The PDK used here is ASAP7 with modified .lib files: the timing, capacitance and power values were changed, while the .lef, .gds and wire RC files are unchanged. All results below are for the modified .lib, and differ from what the original PDK gives.

$ cat config.mk
export PLATFORM = asap7
export DESIGN_NAME = trap_arbiter
export DESIGN_NICKNAME = d
export VERILOG_FILES = /design/src/rtl/trap_arbiter.sv
export SDC_FILE = /design/constraint.sdc
export NUM_CORES = 1
export LEC_CHECK = 0
export ABC_AREA = 1
export ABC_CLOCK_PERIOD_IN_PS = 410
export BUFFER_PORTS_ARGS = -buffer_cell BUFx2_ASAP7_75t_R
export CORE_ASPECT_RATIO = 2
export CORE_MARGIN = 1.5
export CORE_UTILIZATION = 41
export CORNER = TC
export CTS_BUF_LIST = BUFx16f_ASAP7_75t_R
export CTS_CLUSTER_DIAMETER = 50
export DETAILED_ROUTE_END_ITERATION = 6
export PLACE_DENSITY = 0.7
export SYNTH_ARGS = -nofsm -noshare
export SYNTH_HDL_FRONTEND = slang
export SYNTH_SLANG_ARGS = --single-unit
export TC_NLDM_LIB_FILES = /design/modified/asap7sc7p5t_AO_RVT_TT_nldm_211120.lib /design/modified/asap7sc7p5t_INVBUF_RVT_TT_nldm_220122.lib /design/modified/asap7sc7p5t_OA_RVT_TT_nldm_211120.lib /design/modified/asap7sc7p5t_SIMPLE_RVT_TT_nldm_211120.lib /design/modified/asap7sc7p5t_SEQ_RVT_TT_nldm_220123.lib
$ cat constraint.sdc
# times in ps, capacitances in fF
create_clock -name clk -period 410 [get_ports clk]
set_clock_uncertainty 10 [all_clocks]
set_input_delay 0 -clock clk [delete_from_list [all_inputs] [get_ports clk]]
set_output_delay 0 -clock clk [all_outputs]
set_load 1 [all_outputs]
$ cat src/rtl/trap_arbiter.sv
// -----------------------------------------------------------------------------
// trap_arbiter
//
// Central trap scheduler for the Hunter_RV32 core. Picks one trap per idle
// cycle between synchronous exceptions (ebreak, ecall) and asynchronous
// interrupts (external, timer), redirects the PC to the handler vector,
// records the return PC and cause, tracks the in-handler window until mret,
// and then redirects back to the saved PC.
//
// Ports:
//   clk, rst        clock; asynchronous active-high reset
//   ecall, ebreak   exception decoded at pc this cycle
//   timer_irq       timer interrupt request (level)
//   ext_irq         external interrupt request (level)
//   mie             global interrupt enable
//   mret            mret decoded this cycle
//   pc              PC of the instruction currently in decode
//   redirect        one-cycle pulse: PC mux selects redirect_pc
//   redirect_pc     redirect target (0 when redirect is low)
//   flush           same as redirect; kills younger instructions
//   mepc, mcause    saved return PC and cause of the last trap taken
//   in_handler      high from the handler redirect through the return redirect
//   double_fault    one-cycle pulse: an exception was dropped inside a handler
//   wdt_fault       one-cycle pulse: handler watchdog expiry
//
// Optional feature (macro TRAP_WATCHDOG_EN): a handler watchdog that forces a
// normal return after WDT_CYCLES handler cycles without mret. Without the
// macro the handler waits indefinitely and wdt_fault is tied low.
//
// Every output is either a flop or a decode of the state register, so there
// is no combinational path from any input to any output.
//
// The FSM state is held in the signal 'state' (type state_t) so that
// checkers can bind to it directly.
// -----------------------------------------------------------------------------
module trap_arbiter #(
    parameter logic [31:0] ECALL_VEC  = 32'h20,
    parameter logic [31:0] EBREAK_VEC = 32'h30,
    parameter logic [31:0] TIMER_VEC  = 32'h40,
    parameter logic [31:0] EXT_VEC    = 32'h50,
    parameter int          WDT_CYCLES = 256
) (
    input  logic        clk,
    input  logic        rst,
    input  logic        ecall,
    input  logic        ebreak,
    input  logic        timer_irq,
    input  logic        ext_irq,
    input  logic        mie,
    input  logic        mret,
    input  logic [31:0] pc,
    output logic        redirect,
    output logic [31:0] redirect_pc,
    output logic        flush,
    output logic [31:0] mepc,
    output logic [31:0] mcause,
    output logic        in_handler,
    output logic        double_fault,
    output logic        wdt_fault
);

    typedef enum logic [1:0] {
        IDLE     = 2'd0,
        REDIRECT = 2'd1,
        HANDLER  = 2'd2,
        RETURN   = 2'd3
    } state_t;

    state_t state;
    state_t state_nxt;

    logic        tmr_pend;
    logic        ext_pend;
    logic [31:0] vec_q;        // handler vector of the trap being entered

    logic        take_ebreak;
    logic        take_ecall;
    logic        take_ext;
    logic        take_tmr;
    logic        take_any;
    logic [31:0] trap_cause;
    logic [31:0] trap_vec;
    logic        wdt_expire;

    // ------------------------------------------------------------------
    // Trap selection: only evaluated in IDLE. Interrupts are taken from
    // the pending bits, never straight from the request lines.
    // ------------------------------------------------------------------
    always_comb begin
        take_ebreak = 1'b0;
        take_ecall  = 1'b0;
        take_ext    = 1'b0;
        take_tmr    = 1'b0;
        if (state == IDLE) begin
            if (ebreak)                 take_ebreak = 1'b1;
            else if (ecall)             take_ecall  = 1'b1;
            else if (ext_pend && mie)   take_ext    = 1'b1;
            else if (tmr_pend && mie)   take_tmr    = 1'b1;
        end
    end

    assign take_any = take_ebreak | take_ecall | take_ext | take_tmr;

    always_comb begin
        trap_cause = 32'h0;
        trap_vec   = 32'h0;
        if (take_ebreak) begin
            trap_cause = 32'h0000_0003;
            trap_vec   = EBREAK_VEC;
        end else if (take_ecall) begin
            trap_cause = 32'h0000_000B;
            trap_vec   = ECALL_VEC;
        end else if (take_ext) begin
            trap_cause = 32'h8000_000B;
            trap_vec   = EXT_VEC;
        end else if (take_tmr) begin
            trap_cause = 32'h8000_0007;
            trap_vec   = TIMER_VEC;
        end
    end

    // ------------------------------------------------------------------
    // Optional handler watchdog
    // ------------------------------------------------------------------
`ifdef TRAP_WATCHDOG_EN
    localparam int WDT_W = ($clog2(WDT_CYCLES + 1) > 8) ? $clog2(WDT_CYCLES + 1) : 8;

    logic [WDT_W-1:0] wdt_cnt;
    logic             wdt_fault_q;

    // The counter holds the number of HANDLER cycles already completed, so
    // the last allowed cycle is the one where it reads WDT_CYCLES-1. A
    // coincident mret takes priority over the expiry.
    assign wdt_expire = (state == HANDLER) && !mret &&
                        (wdt_cnt == WDT_W'(WDT_CYCLES - 1));

    always_ff @(posedge clk or posedge rst) begin
        if (rst) begin
            wdt_cnt     <= '0;
            wdt_fault_q <= 1'b0;
        end else begin
            wdt_fault_q <= wdt_expire;
            if (state == REDIRECT)
                wdt_cnt <= '0;
            else if (state == HANDLER)
                wdt_cnt <= wdt_cnt + 1'b1;
        end
    end

    assign wdt_fault = wdt_fault_q;
`else
    assign wdt_expire = 1'b0;
    assign wdt_fault  = 1'b0;
`endif

    // ------------------------------------------------------------------
    // Next-state logic
    // ------------------------------------------------------------------
    always_comb begin
        state_nxt = state;
        case (state)
            IDLE:     if (take_any) state_nxt = REDIRECT;
            REDIRECT: state_nxt = HANDLER;
            HANDLER:  if (mret || wdt_expire) state_nxt = RETURN;
            RETURN:   state_nxt = IDLE;
            default:  state_nxt = IDLE;
        endcase
    end

    always_ff @(posedge clk or posedge rst) begin
        if (rst) state <= IDLE;
        else     state <= state_nxt;
    end

    // ------------------------------------------------------------------
    // Pending bits: set on request, cleared when taken (clear wins; a
    // request still high re-sets the bit on the following edge).
    // ------------------------------------------------------------------
    always_ff @(posedge clk or posedge rst) begin
        if (rst) begin
            tmr_pend <= 1'b0;
            ext_pend <= 1'b0;
        end else begin
            tmr_pend <= (tmr_pend | timer_irq) & ~take_tmr;
            ext_pend <= (ext_pend | ext_irq)   & ~take_ext;
        end
    end

    // ------------------------------------------------------------------
    // Trap context and fault pulse
    // ------------------------------------------------------------------
    always_ff @(posedge clk or posedge rst) begin
        if (rst) begin
            mepc         <= 32'h0;
            mcause       <= 32'h0;
            vec_q        <= 32'h0;
            double_fault <= 1'b0;
        end else begin
            if (take_any) begin
                mepc   <= pc;
                mcause <= trap_cause;
                vec_q  <= trap_vec;
            end
            // Exceptions in the flushed REDIRECT/RETURN slots are not faults.
            double_fault <= (state == HANDLER) && (ecall || ebreak);
        end
    end

    // ------------------------------------------------------------------
    // State-decoded outputs
    // ------------------------------------------------------------------
    always_comb begin
        redirect_pc = 32'h0;
        case (state)
            REDIRECT: redirect_pc = vec_q;
            RETURN:   redirect_pc = mepc;
            default:  redirect_pc = 32'h0;
        endcase
    end

    assign redirect   = (state == REDIRECT) || (state == RETURN);
    assign flush      = redirect;
    assign in_handler = (state != IDLE);

endmodule
$ cat asap7_excerpts/config.mk
# Some lines of asap7/config.mk
# The design's config.mk overrides what is set with ?=.
export DONT_USE_CELLS          = *x1p*_ASAP7* *xp*_ASAP7*
export DONT_USE_CELLS          += SDF* ICG*
export MIN_ROUTING_LAYER       ?= M2
export MIN_CLK_ROUTING_LAYER   ?= M4
export MAX_ROUTING_LAYER       ?= M7
$ cat asap7_excerpts/tech.lef
# Some lines of asap7/lef/asap7_tech_1x_201209.lef
LAYER M1
  TYPE ROUTING ;
  DIRECTION VERTICAL ;
  PITCH 0.036 ;
  WIDTH 0.018 ;
END M1
LAYER M2
  TYPE ROUTING ;
  DIRECTION HORIZONTAL ;
  WIDTH 0.018 ;
  PITCH 0.045 0.036 ;
END M2
LAYER M3
  TYPE ROUTING ;
  DIRECTION VERTICAL ;
  PITCH 0.036 ;
  WIDTH 0.018 ;
END M3
LAYER M4
  TYPE ROUTING ;
  DIRECTION HORIZONTAL ;
  PITCH 0.048 ;
  WIDTH 0.024 ;
END M4
LAYER M5
  TYPE ROUTING ;
  DIRECTION VERTICAL ;
  PITCH 0.048 ;
  WIDTH 0.024 ;
END M5
LAYER M6
  TYPE ROUTING ;
  DIRECTION HORIZONTAL ;
  PITCH 0.064 ;
  WIDTH 0.032 ;
END M6
LAYER M7
  TYPE ROUTING ;
  DIRECTION VERTICAL ;
  PITCH 0.064 ;
  WIDTH 0.032 ;
  TYPE ROUTING ;
  DIRECTION VERTICAL ;
END M7
# Some lines of asap7/lef/asap7sc7p5t_28_R_1x_220121a.lef
SITE asap7sc7p5t
  CLASS CORE ;
  SIZE 0.054 BY 0.270 ;
END asap7sc7p5t
$ cat asap7_excerpts/setRC.tcl
# Some lines of asap7/setRC.tcl
# Resistance in kohm and capacitance in fF, per um of wire. Final timing uses extracted values instead.
set_layer_rc -layer M2 -resistance 4.62311E-02 -capacitance 1.84542E-01
set_layer_rc -layer M3 -resistance 3.63251E-02 -capacitance 1.53955E-01
set_layer_rc -layer M4 -resistance 2.03083E-02 -capacitance 1.89434E-01
set_layer_rc -layer M5 -resistance 1.93005E-02 -capacitance 1.71593E-01
set_layer_rc -layer M6 -resistance 1.18619E-02 -capacitance 1.76146E-01
set_layer_rc -layer M7 -resistance 1.25311E-02 -capacitance 1.47030E-01
set_wire_rc -signal -resistance 3.23151E-02 -capacitance 1.73323E-01
set_wire_rc -clock -resistance 5.13971E-02 -capacitance 1.44549E-01
$ cat asap7_excerpts/modified/cells.lib
/* modified .lib (not the original values) */
/* An excerpt, not the whole library; the values are the modified ones that the flow read. Cells:
   for some kinds of gate, the type with the most total area after synthesis (run 1). It also covers
   part of the worst setup path after layout (run 1). Some of that path's arcs have their delay
   table, with only the index points near the path's slews and loads. The other tables are samples,
   cut to their first index points. Units and nominal conditions, the same in each file, are given
   once. Other cells, attributes and tables are omitted. */
/* /design/modified/asap7sc7p5t_AO_RVT_TT_nldm_211120.lib (modified) */
library (asap7sc7p5t_AO_RVT_TT_nldm_211120) {
  delay_model : table_lookup;
  capacitive_load_unit (1,ff);
  leakage_power_unit : "1pW";
  time_unit : "1ps";
  voltage_unit : "1V";
  nom_voltage : 0.7;
  lu_table_template (delay_template_7x7_x1) {
    variable_1 : input_net_transition;
    variable_2 : total_output_net_capacitance;
  }
  cell (AOI22x1_ASAP7_75t_R) {
    area : 0.1458;
    leakage_power () {
      value : 275.094;
    }
    pin (Y) {
      direction : output;
      function : "(!A1 * !B1) + (!A1 * !B2) + (!A2 * !B1) + (!A2 * !B2)";
      max_capacitance : 46.08;
      timing () {
        related_pin : "A1";
        timing_sense : negative_unate;
        timing_type : combinational;
        cell_rise (delay_template_7x7_x1) {
          index_1 ("5, 10");
          index_2 ("0.72, 1.44, 2.88");
          values ( \
            "20.4885, 25.4464, 35.2041", \
            "23.1634, 28.0007, 37.7846" \
          );
        }
      }
    }
    pin (A1) {
      direction : input;
      capacitance : 0.964125;
    }
    pin (A2) {
      direction : input;
      capacitance : 1.08492;
    }
    pin (B1) {
      direction : input;
      capacitance : 0.87971;
    }
    pin (B2) {
      direction : input;
      capacitance : 1.00922;
    }
  }
}
/* /design/modified/asap7sc7p5t_INVBUF_RVT_TT_nldm_220122.lib (modified) */
library (asap7sc7p5t_INVBUF_RVT_TT_nldm_211120) {
  lu_table_template (delay_template_7x7_x1) {
    variable_1 : input_net_transition;
    variable_2 : total_output_net_capacitance;
  }
  cell (BUFx2_ASAP7_75t_R) {
    area : 0.0729;
    leakage_power () {
      value : 171.897;
    }
    pin (Y) {
      direction : output;
      function : "A";
      max_capacitance : 92.16;
      timing () {
        related_pin : "A";
        timing_sense : positive_unate;
        timing_type : combinational;
        cell_fall (delay_template_7x7_x1) {
          index_1 ("5, 10");
          index_2 ("1.44, 2.88");
          values ( \
            "23.825, 27.7578", \
            "25.999, 29.9599" \
          );
        }
      }
    }
    pin (A) {
      direction : input;
      capacitance : 0.406052;
    }
  }
  cell (INVx1_ASAP7_75t_R) {
    area : 0.04374;
    leakage_power () {
      value : 81.3425;
    }
    pin (Y) {
      direction : output;
      function : "!A";
      max_capacitance : 46.08;
      timing () {
        related_pin : "A";
        timing_sense : negative_unate;
        timing_type : combinational;
        cell_rise (delay_template_7x7_x1) {
          index_1 ("5, 10, 20");
          index_2 ("0.72, 1.44, 2.88");
          values ( \
            "8.9793, 12.7936, 20.2481", \
            "11.3092, 15.1007, 22.5068", \
            "15.0712, 19.8492, 27.514" \
          );
        }
      }
    }
    pin (A) {
      direction : input;
      capacitance : 0.502142;
    }
  }
}
/* /design/modified/asap7sc7p5t_SIMPLE_RVT_TT_nldm_211120.lib (modified) */
library (asap7sc7p5t_SIMPLE_RVT_TT_nldm_211120) {
  lu_table_template (delay_template_7x7_x1) {
    variable_1 : input_net_transition;
    variable_2 : total_output_net_capacitance;
  }
  power_lut_template (power_template_7x7_x1) {
    variable_1 : input_transition_time;
    variable_2 : total_output_net_capacitance;
  }
  cell (AND2x2_ASAP7_75t_R) {
    area : 0.08748;
    leakage_power () {
      value : 193.224;
    }
    pin (Y) {
      direction : output;
      function : "(A * B)";
      max_capacitance : 92.16;
      timing () {
        related_pin : "B";
        timing_sense : positive_unate;
        timing_type : combinational;
        cell_fall (delay_template_7x7_x1) {
          index_1 ("20, 40, 80");
          index_2 ("1.44, 2.88, 5.76");
          values ( \
            "26.8098, 30.2103, 36.0509", \
            "33.9159, 37.4344, 43.257", \
            "43.9248, 47.6732, 53.8319" \
          );
        }
      }
      internal_power () {
        related_pin : "B";
        rise_power (power_template_7x7_x1) {
          index_1 ("5, 10, 20");
          index_2 ("1.44, 2.88");
          values ( \
            "0.173346, 0.181194", \
            "0.169998, 0.177759", \
            "0.163967, 0.168471" \
          );
        }
      }
    }
    pin (A) {
      direction : input;
      capacitance : 0.463993;
    }
    pin (B) {
      direction : input;
      capacitance : 0.505269;
    }
  }
  cell (NOR2x1_ASAP7_75t_R) {
    area : 0.08748;
    leakage_power () {
      value : 88.6278;
    }
    pin (Y) {
      direction : output;
      function : "(!A * !B)";
      max_capacitance : 46.08;
      timing () {
        related_pin : "A";
        timing_sense : negative_unate;
        timing_type : combinational;
        cell_fall (delay_template_7x7_x1) {
          index_1 ("40, 80");
          index_2 ("5.76, 11.52");
          values ( \
            "43.8301, 65.866", \
            "58.9663, 82.6937" \
          );
        }
      }
      internal_power () {
        related_pin : "B";
        rise_power (power_template_7x7_x1) {
          index_1 ("5, 10, 20");
          index_2 ("0.72, 1.44");
          values ( \
            "0.223519, 0.2279", \
            "0.216433, 0.223173", \
            "0.211567, 0.215159" \
          );
        }
      }
    }
    pin (A) {
      direction : input;
      capacitance : 0.89121;
    }
    pin (B) {
      direction : input;
      capacitance : 0.90529;
    }
  }
  cell (TIEHIx1_ASAP7_75t_R) {
    area : 0.04374;
    leakage_power () {
      value : 1.14865;
    }
    pin (H) {
      direction : output;
      function : "1";
    }
  }
}
/* /design/modified/asap7sc7p5t_SEQ_RVT_TT_nldm_220123.lib (modified) */
library (asap7sc7p5t_SEQ_RVT_TT_nldm_220123) {
  lu_table_template (delay_template_7x7) {
    variable_1 : input_net_transition;
    variable_2 : total_output_net_capacitance;
  }
  power_lut_template (passive_power_template_7x1) {
    variable_1 : input_transition_time;
  }
  cell (DFFASRHQNx1_ASAP7_75t_R) {
    area : 0.37908;
    leakage_power () {
      value : 302.983;
    }
    pin (QN) {
      direction : output;
      function : "IQN";
      max_capacitance : 46.08;
      timing () {
        related_pin : "CLK";
        timing_sense : non_unate;
        timing_type : rising_edge;
        cell_rise (delay_template_7x7) {
          index_1 ("10, 20");
          index_2 ("2.88, 5.76");
          values ( \
            "68.7323, 83.2636", \
            "72.1967, 86.7229" \
          );
        }
      }
    }
    pin (CLK) {
      direction : input;
      capacitance : 0.41198;
      internal_power () {
        when : "(!D * !RESETN * !SETN * !QN)";
        rise_power (passive_power_template_7x1) {
          index_1 ("5, 10, 20");
          values ( \
            "0.368479, 0.364469, 0.357735" \
          );
        }
      }
    }
    pin (D) {
      direction : input;
      capacitance : 0.499894;
    }
    pin (RESETN) {
      direction : input;
      capacitance : 0.658413;
    }
    pin (SETN) {
      direction : input;
      capacitance : 0.960711;
    }
    ff (IQN,IQNN) {
      clear : "!SETN";
      clocked_on : "CLK";
      next_state : "!D";
      preset : "!RESETN";
    }
  }
}
Results with the modified .lib:
## Use of the excerpt's cells after synthesis (run 1)

Instances and area:

| library cell | count | area of all instances (um2) |
|---|---|---|
| DFFASRHQNx1 | 43 | 16.300 |
| NOR2x1 | 80 | 6.998 |
| AND2x2 | 33 | 2.887 |
| BUFx2 | 38 | 2.770 |
| INVx1 | 56 | 2.449 |
| AOI22x1 | 3 | 0.437 |
| TIEHIx1 | 1 | 0.044 |
| types not in the excerpt (10) | 55 | 7.859 |
| total | 309 | 39.745 |

## Slew, load and delay along the final worst setup path (run 1)

Loads are pin plus wire capacitance. Wire resistance can move a delay away from a plain table lookup.

| launch | value |
|---|---|
| path kind | flip-flop to output port |
| clock arrival at the launching flip-flop | 50.0 ps |

Arcs:

| library cell | arc | transitions | wire delay to the input (ps) | input transition (ps) | output load (fF) | cell delay (ps) | output arrival (ps) |
|---|---|---|---|---|---|---|---|
| DFFASRHQNx1 | CLK->QN | rise->rise | 0.0 | 12.6 | 5.28 | 81.6 | 131.6 |
| NOR2x1 | A->Y | rise->fall | 0.3 | 62.9 | 11.09 | 73.2 | 205.2 |
| BUFx3 | A->Y | fall->fall | 0.4 | 104.5 | 13.55 | 69.5 | 275.1 |
| AND2x2 | B->Y | fall->fall | 7.6 | 57.1 | 0.55 | 36.0 | 318.7 |
| BUFx2 | A->Y | fall->fall | 0.0 | 9.7 | 1.30 | 25.4 | 344.2 |

| end of the path | value |
|---|---|
| arrival time | 344.3 ps |
| data required time | 400.0 ps |
| path slack | 55.7 ps |

Results with the modified .lib:
==> results.md, run 1 <==
- Comb power frac: 0.532
- Post-placement setup slack: 89.34 ps
- CP Launch Type: flip-flop
- Crit path buf inv count: 2
- Final hold vios: 0
- Fmax: 2.822 GHz
- Number of iterations in the first detailed-routing pass: 3
- Tot Pwr: 1.003 mW
- Area of the core: 95.18 µm²
- Clock latency on the worst-skew pair: 50 ps
- Post-CTS Resized: 0
- Die area: 168.6 µm²
- Compound-cell area share of the yosys netlist: 0.01981
- Reg area: 16.30 µm²
- Critical path endpoint category: output pin
- Clock buffer depth: 2
- Tcrit/Tclk final: 0.8641
- Worst-path clk slew: about 13 ps
- Routed WL per cell: approximately 1.5 µm
- Synth async-reset ratio: 1.000
- Crit path depth: 4
- FILL cells: 526
- Largest family of logic cells by synthesized area: simple AND/OR/NAND/NOR gates
- Total negative slack: 0 ps
- Via count of the first global-routing pass: about 3,200
- Via/cell ratio: between 4 and 5
- Synth cell count leaders: NOR2x1, INVx1, DFFASRHQNx1
- Share of cells above drive strength 1: 0.4396
- Area leader, netlist: DFFASRHQNx1
- Post-CTS Setup Bufs: 0
- Rel. slew slack: 0.3075
- Sequential fraction of the synthesis area: 0.4101
- Gpl congestion: 0.5215
- Slew Viols, Final: 0
- Reg2reg path depth: 7
- Synth area leaders: DFFASRHQNx1, NOR2x1, NOR3x1
- RSZ-0062 raised after global routing: false
- Final Setup Violations: 0
- Cell Pwr Density: approximately 17,000 nW/µm²
- Share of the synthesized area in the top cell type: 0.4101
- Min Hold Slack: 2.531 ps
- Synth Warn #: 1
- Hold Path Origin: ecall
- Worst r2r src: state[0]
- Antenna diodes: 0
- Leakage: 47.65 nW
- Total number of vias: 3,040
- Post-synthesis adder-cell area fraction: 0
- Slew at the pin closest to its max-slew limit: 221.6 ps
- P&R area growth vs syn: 45.71%
- Clock sinks: 43
- H-tree levels: 2
- Die W: between 9 and 10 µm
- Gr ovfl total: 0
- # Max-Cap Violations: 0
- Post-Synthesis Mean Instance Area: 0.1286 µm²
- Seq pwr share: 0.318
- Crit-path leading delay family: simple AND/OR/NAND/NOR gates
- Cells after Synth: ~300
- Most frequent cell after synthesis: NOR2x1
- Iter 0 DRT Violations: 46
- Hold WC Path Type: primary input to flip-flop
- Sw Pwr: approximately 0.34 mW
- Cts hold-fix bufs: just over 70
- Fin worst setup slack: about 56 ps
- Num CTS Buffers: 5
- Port bufs: 112
- Multi-input gate area: roughly 17 µm²
- CP max stage delay: roughly 82 ps
- Synth Register Bits: 43
- Cell variety after synth: 17
- Status: completed
- Row Count: 51
- Clock Power Share: 0.150
- Top fanout value on the critical path: 21
- DRC viols: 0
- Detailed Route WL: 946 µm
- Net Sw Frac: 0.3349
- Internal power: approximately 0.67 mW
- Simple-gate share of the synthesized area: 0.4138
- Crit Path Category: flip-flop to output pin
- Tot GR Track Use: 0.06978
- Arr. time, crit path: 344 ps
- Fin crit period: 354.3 ps
- Clock Tree Root: BUFx16f
- WP data required: 400 ps
- Die H: 16.92 µm
- IO Pins: 141
- TritonCTS clock tree: done
- Initial Util: 0.4176
- Worst hold path cell count: 4
- Critical Path, Cell by Cell: NOR2x1 -> BUFx3 -> AND2x2 -> BUFx2
- Layout Nets: 569
- Fraction of synthesized cell area in xor and xnor cells: 0
- First-pass GRT wire length: between 1500 and 2000 µm
- Critical path launch point: state[0]
- Top FF cell, synth: DFFASRHQNx1
- Post-synth design cell area: 39.75 µm²
- Largest net degree at the start of global routing: between 40 and 50
- Worst path slowest cell: DFFASRHQNx1
- Final Core Density: 0.6085
- Antenna-violating nets left: 0
- Worst vdd ir: 5466 µV
- Detailed Place HPWL: around 740 µm
-- cell families after synthesis --
logic type / Yosys count
buffers and inverters: 102
AOI/OAI and AO/OA: 6
other: 2
DFF: 43
and+or+nand+nor: 156
-- worst register-to-register path, stage delays in order, from the launching register on --
cell and delay [ps]:
DFFASRHQNx1 83, AND2x4 41, INVx4 13, NOR2x2 19, NOR2x2 35, BUFx3 57, NOR2x1 26, NOR2x1 15
-- stage by stage --
step / instances / area (µm²)
after floorplan: 378 / 42.76
after global placement: 553 / 50.97
after detailed placement: 553 / 50.97
after CTS: 632 / 57.91
after global routing: 632 / 57.91
final: 632 / 57.91
-- power groups by stage --
stage	clock network, mW	registers (mW)	logic, mW
after floorplan	0	0.317	0.380
after global placement	0	0.321	0.521
after detailed placement	0	0.322	0.527
after CTS	0.153	0.319	0.542
after global routing	0.156	0.321	0.566
final	0.151	0.318	0.534
-- layout by cell type, fill, tap and decap left out, types with 4 or more instances in the layout --
cell	n
BUFx16f	5
INVx1	57
TIEHIx1	43
DFFASRHQNx1	43
TIELOx1	28
NOR2x1	80
NOR3x1	36
BUFx2	183
AND3x1	4
BUFx3	4
AND2x2	33
-- final timing paths --
kind	end	slack, ps
min reg2reg	mcause[31]	57
max reg2reg	mepc[4]	91
min in group asynchronous	mepc[18]	21
min	mcause[31]	3
max	redirect_pc[7]	56
max in group asynchronous	mepc[29]	327
-- area by class of cell --
class,count,area share
Clock inverter,3,0.002769
Tie cell,71,0.05363
Multi-Input combinational cell,162,0.2976
Tap cell,102,0.05136
Timing Repair Buffer,189,0.2414
Clock buffer,5,0.02769
Sequential cell,43,0.2815
Inverter,57,0.04406
-- sequential cells by signal (all words and copies together) (netlist names) --
| name | cells |
|---|---|
| double_fault | 1 |
| ext_pend | 1 |
| mcause | 4 |
| mepc | 32 |
| state | 2 |
| tmr_pend | 1 |
| vec_q | 2 |
-- per-layer routing --
layer | global-route usage | routed length, µm | vias up
M7 | 0 | 0 | -
M6 | 0 | 0 | 0
M5 | 0.03594 | 73 | 0
M4 | 0.02787 | 79 | 64
M3 | 0.1487 | 478 | 168
M2 | 0.1273 | 315 | 1568
M1 | - | - | 1240
No activity file was read; power rests on OpenSTA's default activity.
==> run 2, diff against run 1 <==
--- a/config.mk
+++ b/config.mk
@@ -5,7 +5,7 @@
 export SDC_FILE = /design/constraint.sdc
 export NUM_CORES = 1
 export LEC_CHECK = 0
-export ABC_AREA = 1
+export ABC_AREA = 0
 export ABC_CLOCK_PERIOD_IN_PS = 410
 export BUFFER_PORTS_ARGS = -buffer_cell BUFx2_ASAP7_75t_R
 export CORE_ASPECT_RATIO = 2
@@ -15,7 +15,8 @@
 export CTS_BUF_LIST = BUFx16f_ASAP7_75t_R
 export CTS_CLUSTER_DIAMETER = 50
 export DETAILED_ROUTE_END_ITERATION = 6
-export PLACE_DENSITY = 0.7
+export HOLD_SLACK_MARGIN = 2.0
+export PLACE_DENSITY = 0.71
 export SYNTH_ARGS = -nofsm -noshare
 export SYNTH_HDL_FRONTEND = slang
 export SYNTH_SLANG_ARGS = --single-unit
Results with the modified .lib:
==> run 2 against run 1 <==
Net effect: wire length decreased by 4.3%; design area shrank 9.8%; sequential power rose by 6.6%; sequential cell count is the same; global-route usage increased by 0.099 points; sequential share of layout area up 3.1 points; total power down 5.1%; die area is 6.8% lower; register-to-register slack got worse by 64 ps; via count shrank 6.4%; critical path type is now flip-flop to flip-flop; largest power group unchanged.
==> results.md, run 2 <==
- # Max-Cap Violations: 0 (unchanged)
- Largest net degree at the start of global routing: 44 (unchanged)
- Crit Path Category: flip-flop to flip-flop
- Dpl cells: 501 (-9.4%)
- Synth Register Bits: 43 (unchanged)
- Synth Warn #: 1 (unchanged)
- Synth cell count leaders: NOR2x1, INVx1, DFFASRHQNx1
- Slew at the pin closest to its max-slew limit: 218.6 ps (-2.951 ps)
- Fmax: 2.606 GHz (-7.7%)
- Cells after Synth: 268 (-13%)
- H-tree levels: 2 (unchanged)
- Status: completed
- Worst vdd ir: 4117 µV (-25%)
- DRC viols: 0 (unchanged)
- Row Count: 48 (-5.9%)
- Post-CTS Resized: 0 (unchanged)
- Antenna diodes: 0 (unchanged)
- Die W: 9.647 µm (-3.2%)
- Gpl congestion: 0.5277 (+1.2%)
- Layout Nets: 500 (-12%)
- Cell Pwr Density: 18,230 nW/µm² (+5.2%)
- Area leader, netlist: DFFASRHQNx1
- Hold WC Path Type: primary input to flip-flop
- Final Setup Violations: 0 (unchanged)
- Gr ovfl total: 0 (unchanged)
- Worst path slowest cell: OA21x2
- Clock sinks: 43 (unchanged)
- Antenna-violating nets left: 0 (unchanged)
- Clock buffer depth: 2 (unchanged)
- Share of cells above drive strength 1: 0.4152 (-0.02441)
- TritonCTS clock tree: done
- Most frequent cell after synthesis: NOR2x1
- Iter 0 DRT Violations: 27 (-41%)
- Clock latency on the worst-skew pair: 50 ps (about the same)
- Critical Path, Cell by Cell: AND2x4 -> INVx2 -> OR3x1 -> OA21x2 -> BUFx6f -> AOI22x1
- Worst-path clk slew: 13 ps (about the same)
- Slew Viols, Final: 0 (unchanged)
- First-pass GRT wire length: 1395 µm (-7.6%)
- Final hold vios: 0 (unchanged)
- Number of iterations in the first detailed-routing pass: 4 (+1)
- Synth area leaders: DFFASRHQNx1, NOR2x1, AOI22x1
- Top FF cell, synth: DFFASRHQNx1
- Register with the most flip-flops: mepc
- Top Registers: mepc (32), mcause (4)
- Share of the synthesized area in the top cell type: 0.4499 (+0.03977)
- Clock Tree Root: BUFx16f
- Port bufs: 112 (unchanged)
- CP max stage delay: 79 ps (-3 ps)
- IO Pins: 141 (unchanged)
- Tcrit/Tclk final: 0.9360 (+0.07182)
- Rel. slew slack: 0.3167 (+0.009221)
- Top fanout value on the critical path: 16 (-24%)
- Fin crit period: 383.7 ps (+29.45 ps)
- Register-to-register setup slack: 26 ps (-64 ps)
- Die H: 16.29 µm (-3.7%)
- RSZ-0062 raised after global routing: false
- Die area: 157.2 µm² (-6.8%)
- Detailed Route WL: 905 µm (-4.3%)
- FILL cells: 499 (-5.1%)
- Tot GR Track Use: 0.07076 (+0.0009865)
- Num CTS Buffers: 5 (unchanged)
- Via/cell ratio: 5.119 (+6.4%)
- Most common cell after layout, fill and taps aside: BUFx2
- Fin worst setup slack: 26.25 ps (-29.45 ps)
- Final Core Density: 0.6115 (+0.003054)
- WP data required: 423 ps (+23 ps)
- Leakage: 44.89 nW (-5.8%)
- Initial Util: 0.4243 (+0.006764)
- Via count of the first global-routing pass: 2,794 (-14%)
- Min Hold Slack: 1.737 ps (-0.7941 ps)
- Critical path endpoint category: flip-flop
- Arr. time, crit path: 396 ps (+52 ps)
- Sequential fraction of the synthesis area: 0.4499 (+0.03977)
- Post-Synthesis Mean Instance Area: 0.1352 µm² (+5.1%)
- Post-synth design cell area: 36.23 µm² (-8.8%)
- Detailed Place HPWL: 719.6 µm (-3.3%)
- P&R area growth vs syn: 44.11%
- Post-placement setup slack: 37.59 ps (-51.74 ps)
- Non-Filler Instances: 556 (-12%)
- Total number of vias: 2,846 (-6.4%)
- CP Launch Type: flip-flop
- Synth async-reset ratio: 1.000 (unchanged)
- Area of the core: 85.38 µm² (-10%)
- Largest register FFs: 32 (unchanged)
- Total negative slack: 0 ps (unchanged)
- Routed WL per cell: 1.628 µm (+8.7%)
- Cell variety after synth: 26 (+9)
- Most frequent cells in the layout: BUFx2, NOR2x1, INVx1
==> run 2: cell types whose count changed in the layout (fill, tap and decap cells not counted), moves of 5 or more <==
cell,change
NOR2x1,-19
AND2x2,-33
NAND2x1,+5
NOR3x1,-36
OA21x2,+7
INVx1,-12
BUFx2,-23
AOI22x1,+30
==> run 2: layer usage <==
layer  GRT usage  routed length [µm]  part of all wire  vias to the layer above
M1             -                   -                 -                     1116
M2        0.1317                 301              0.33                     1474
M3        0.1494                 446              0.49                      179
M4       0.02728                  73             0.081                       77
M5       0.03597                  84             0.093                        0
M6             0                   0                 0                        0
M7             0                   0                 0                        -
==> run 2: cells by family (layout without fill, tap and decap cells) <==
logic type | Yosys count | after routing | share of synthesized area
buf+inv | 97 | 220 | 0.1742
xor+xnor | 1 | 1 | 0.004427
flops | 43 | 43 | 0.4499
simple gates | 73 | 73 | 0.1783
other cells | 2 | 71 | 0.002414
compound gates | 52 | 52 | 0.1907
==> run 2: layout make-up <==
class,instances,area (µm²),share of cell area
Inverter,46,2.041,0.03910
Tap cell,96,2.799,0.05362
Timing Repair Buffer,167,12.45,0.2385
Clock inverter,1,0.04374,0.0008378
Sequential cell,43,16.30,0.3122
Tie cell,71,3.106,0.05948
Clock buffer,6,1.925,0.03686
Multi-Input combinational cell,126,13.54,0.2594
==> run 2: final timing paths <==
path,cells after the start,endpoint,from
worst max-delay path,6,mepc[9],state[1]
worst min-delay path,4,mepc[21],pc[21]
worst max register to register,6,mepc[9],state[1]
worst min register to register,1,mepc[4],mepc[4]
max in group asynchronous,3,mepc[10],rst
min in group asynchronous,3,ext_pend,rst
==> run 2: power breakdown <==
group	switching (mW)	internal (mW)
clock network	0.0414	0.129
logic	0.201	0.241
registers	0.0512	0.288
total	0.294	0.658
==> run 2: critical path: cells and delay by family (launching register included) <==
kind | cells | cell delay (ps)
buffers and inverters | 2 | 67
AOI/OAI and AO/OA | 2 | 116
and+or+nand+nor | 2 | 94
DFF | 1 | 62
==> run 2: timing repair <==
item                       CTS  global route
setup endpoints to repair    0             0
hold endpoints to repair    63             1
setup buffers                0             0
hold buffers                47             1
==> run 2: stage by stage <==
| stage | cell area [µm²] | total power, mW |
|---|---|---|
| 2_1_floorplan | 39.25 | 0.6510 |
| 3_3_place_gp | 46.74 | 0.7763 |
| 3_5_place_dp | 46.74 | 0.7819 |
| 4_1_cts | 52.14 | 0.9589 |
| 5_1_grt | 52.21 | 0.9888 |
| 6_report | 52.21 | 0.9517 |
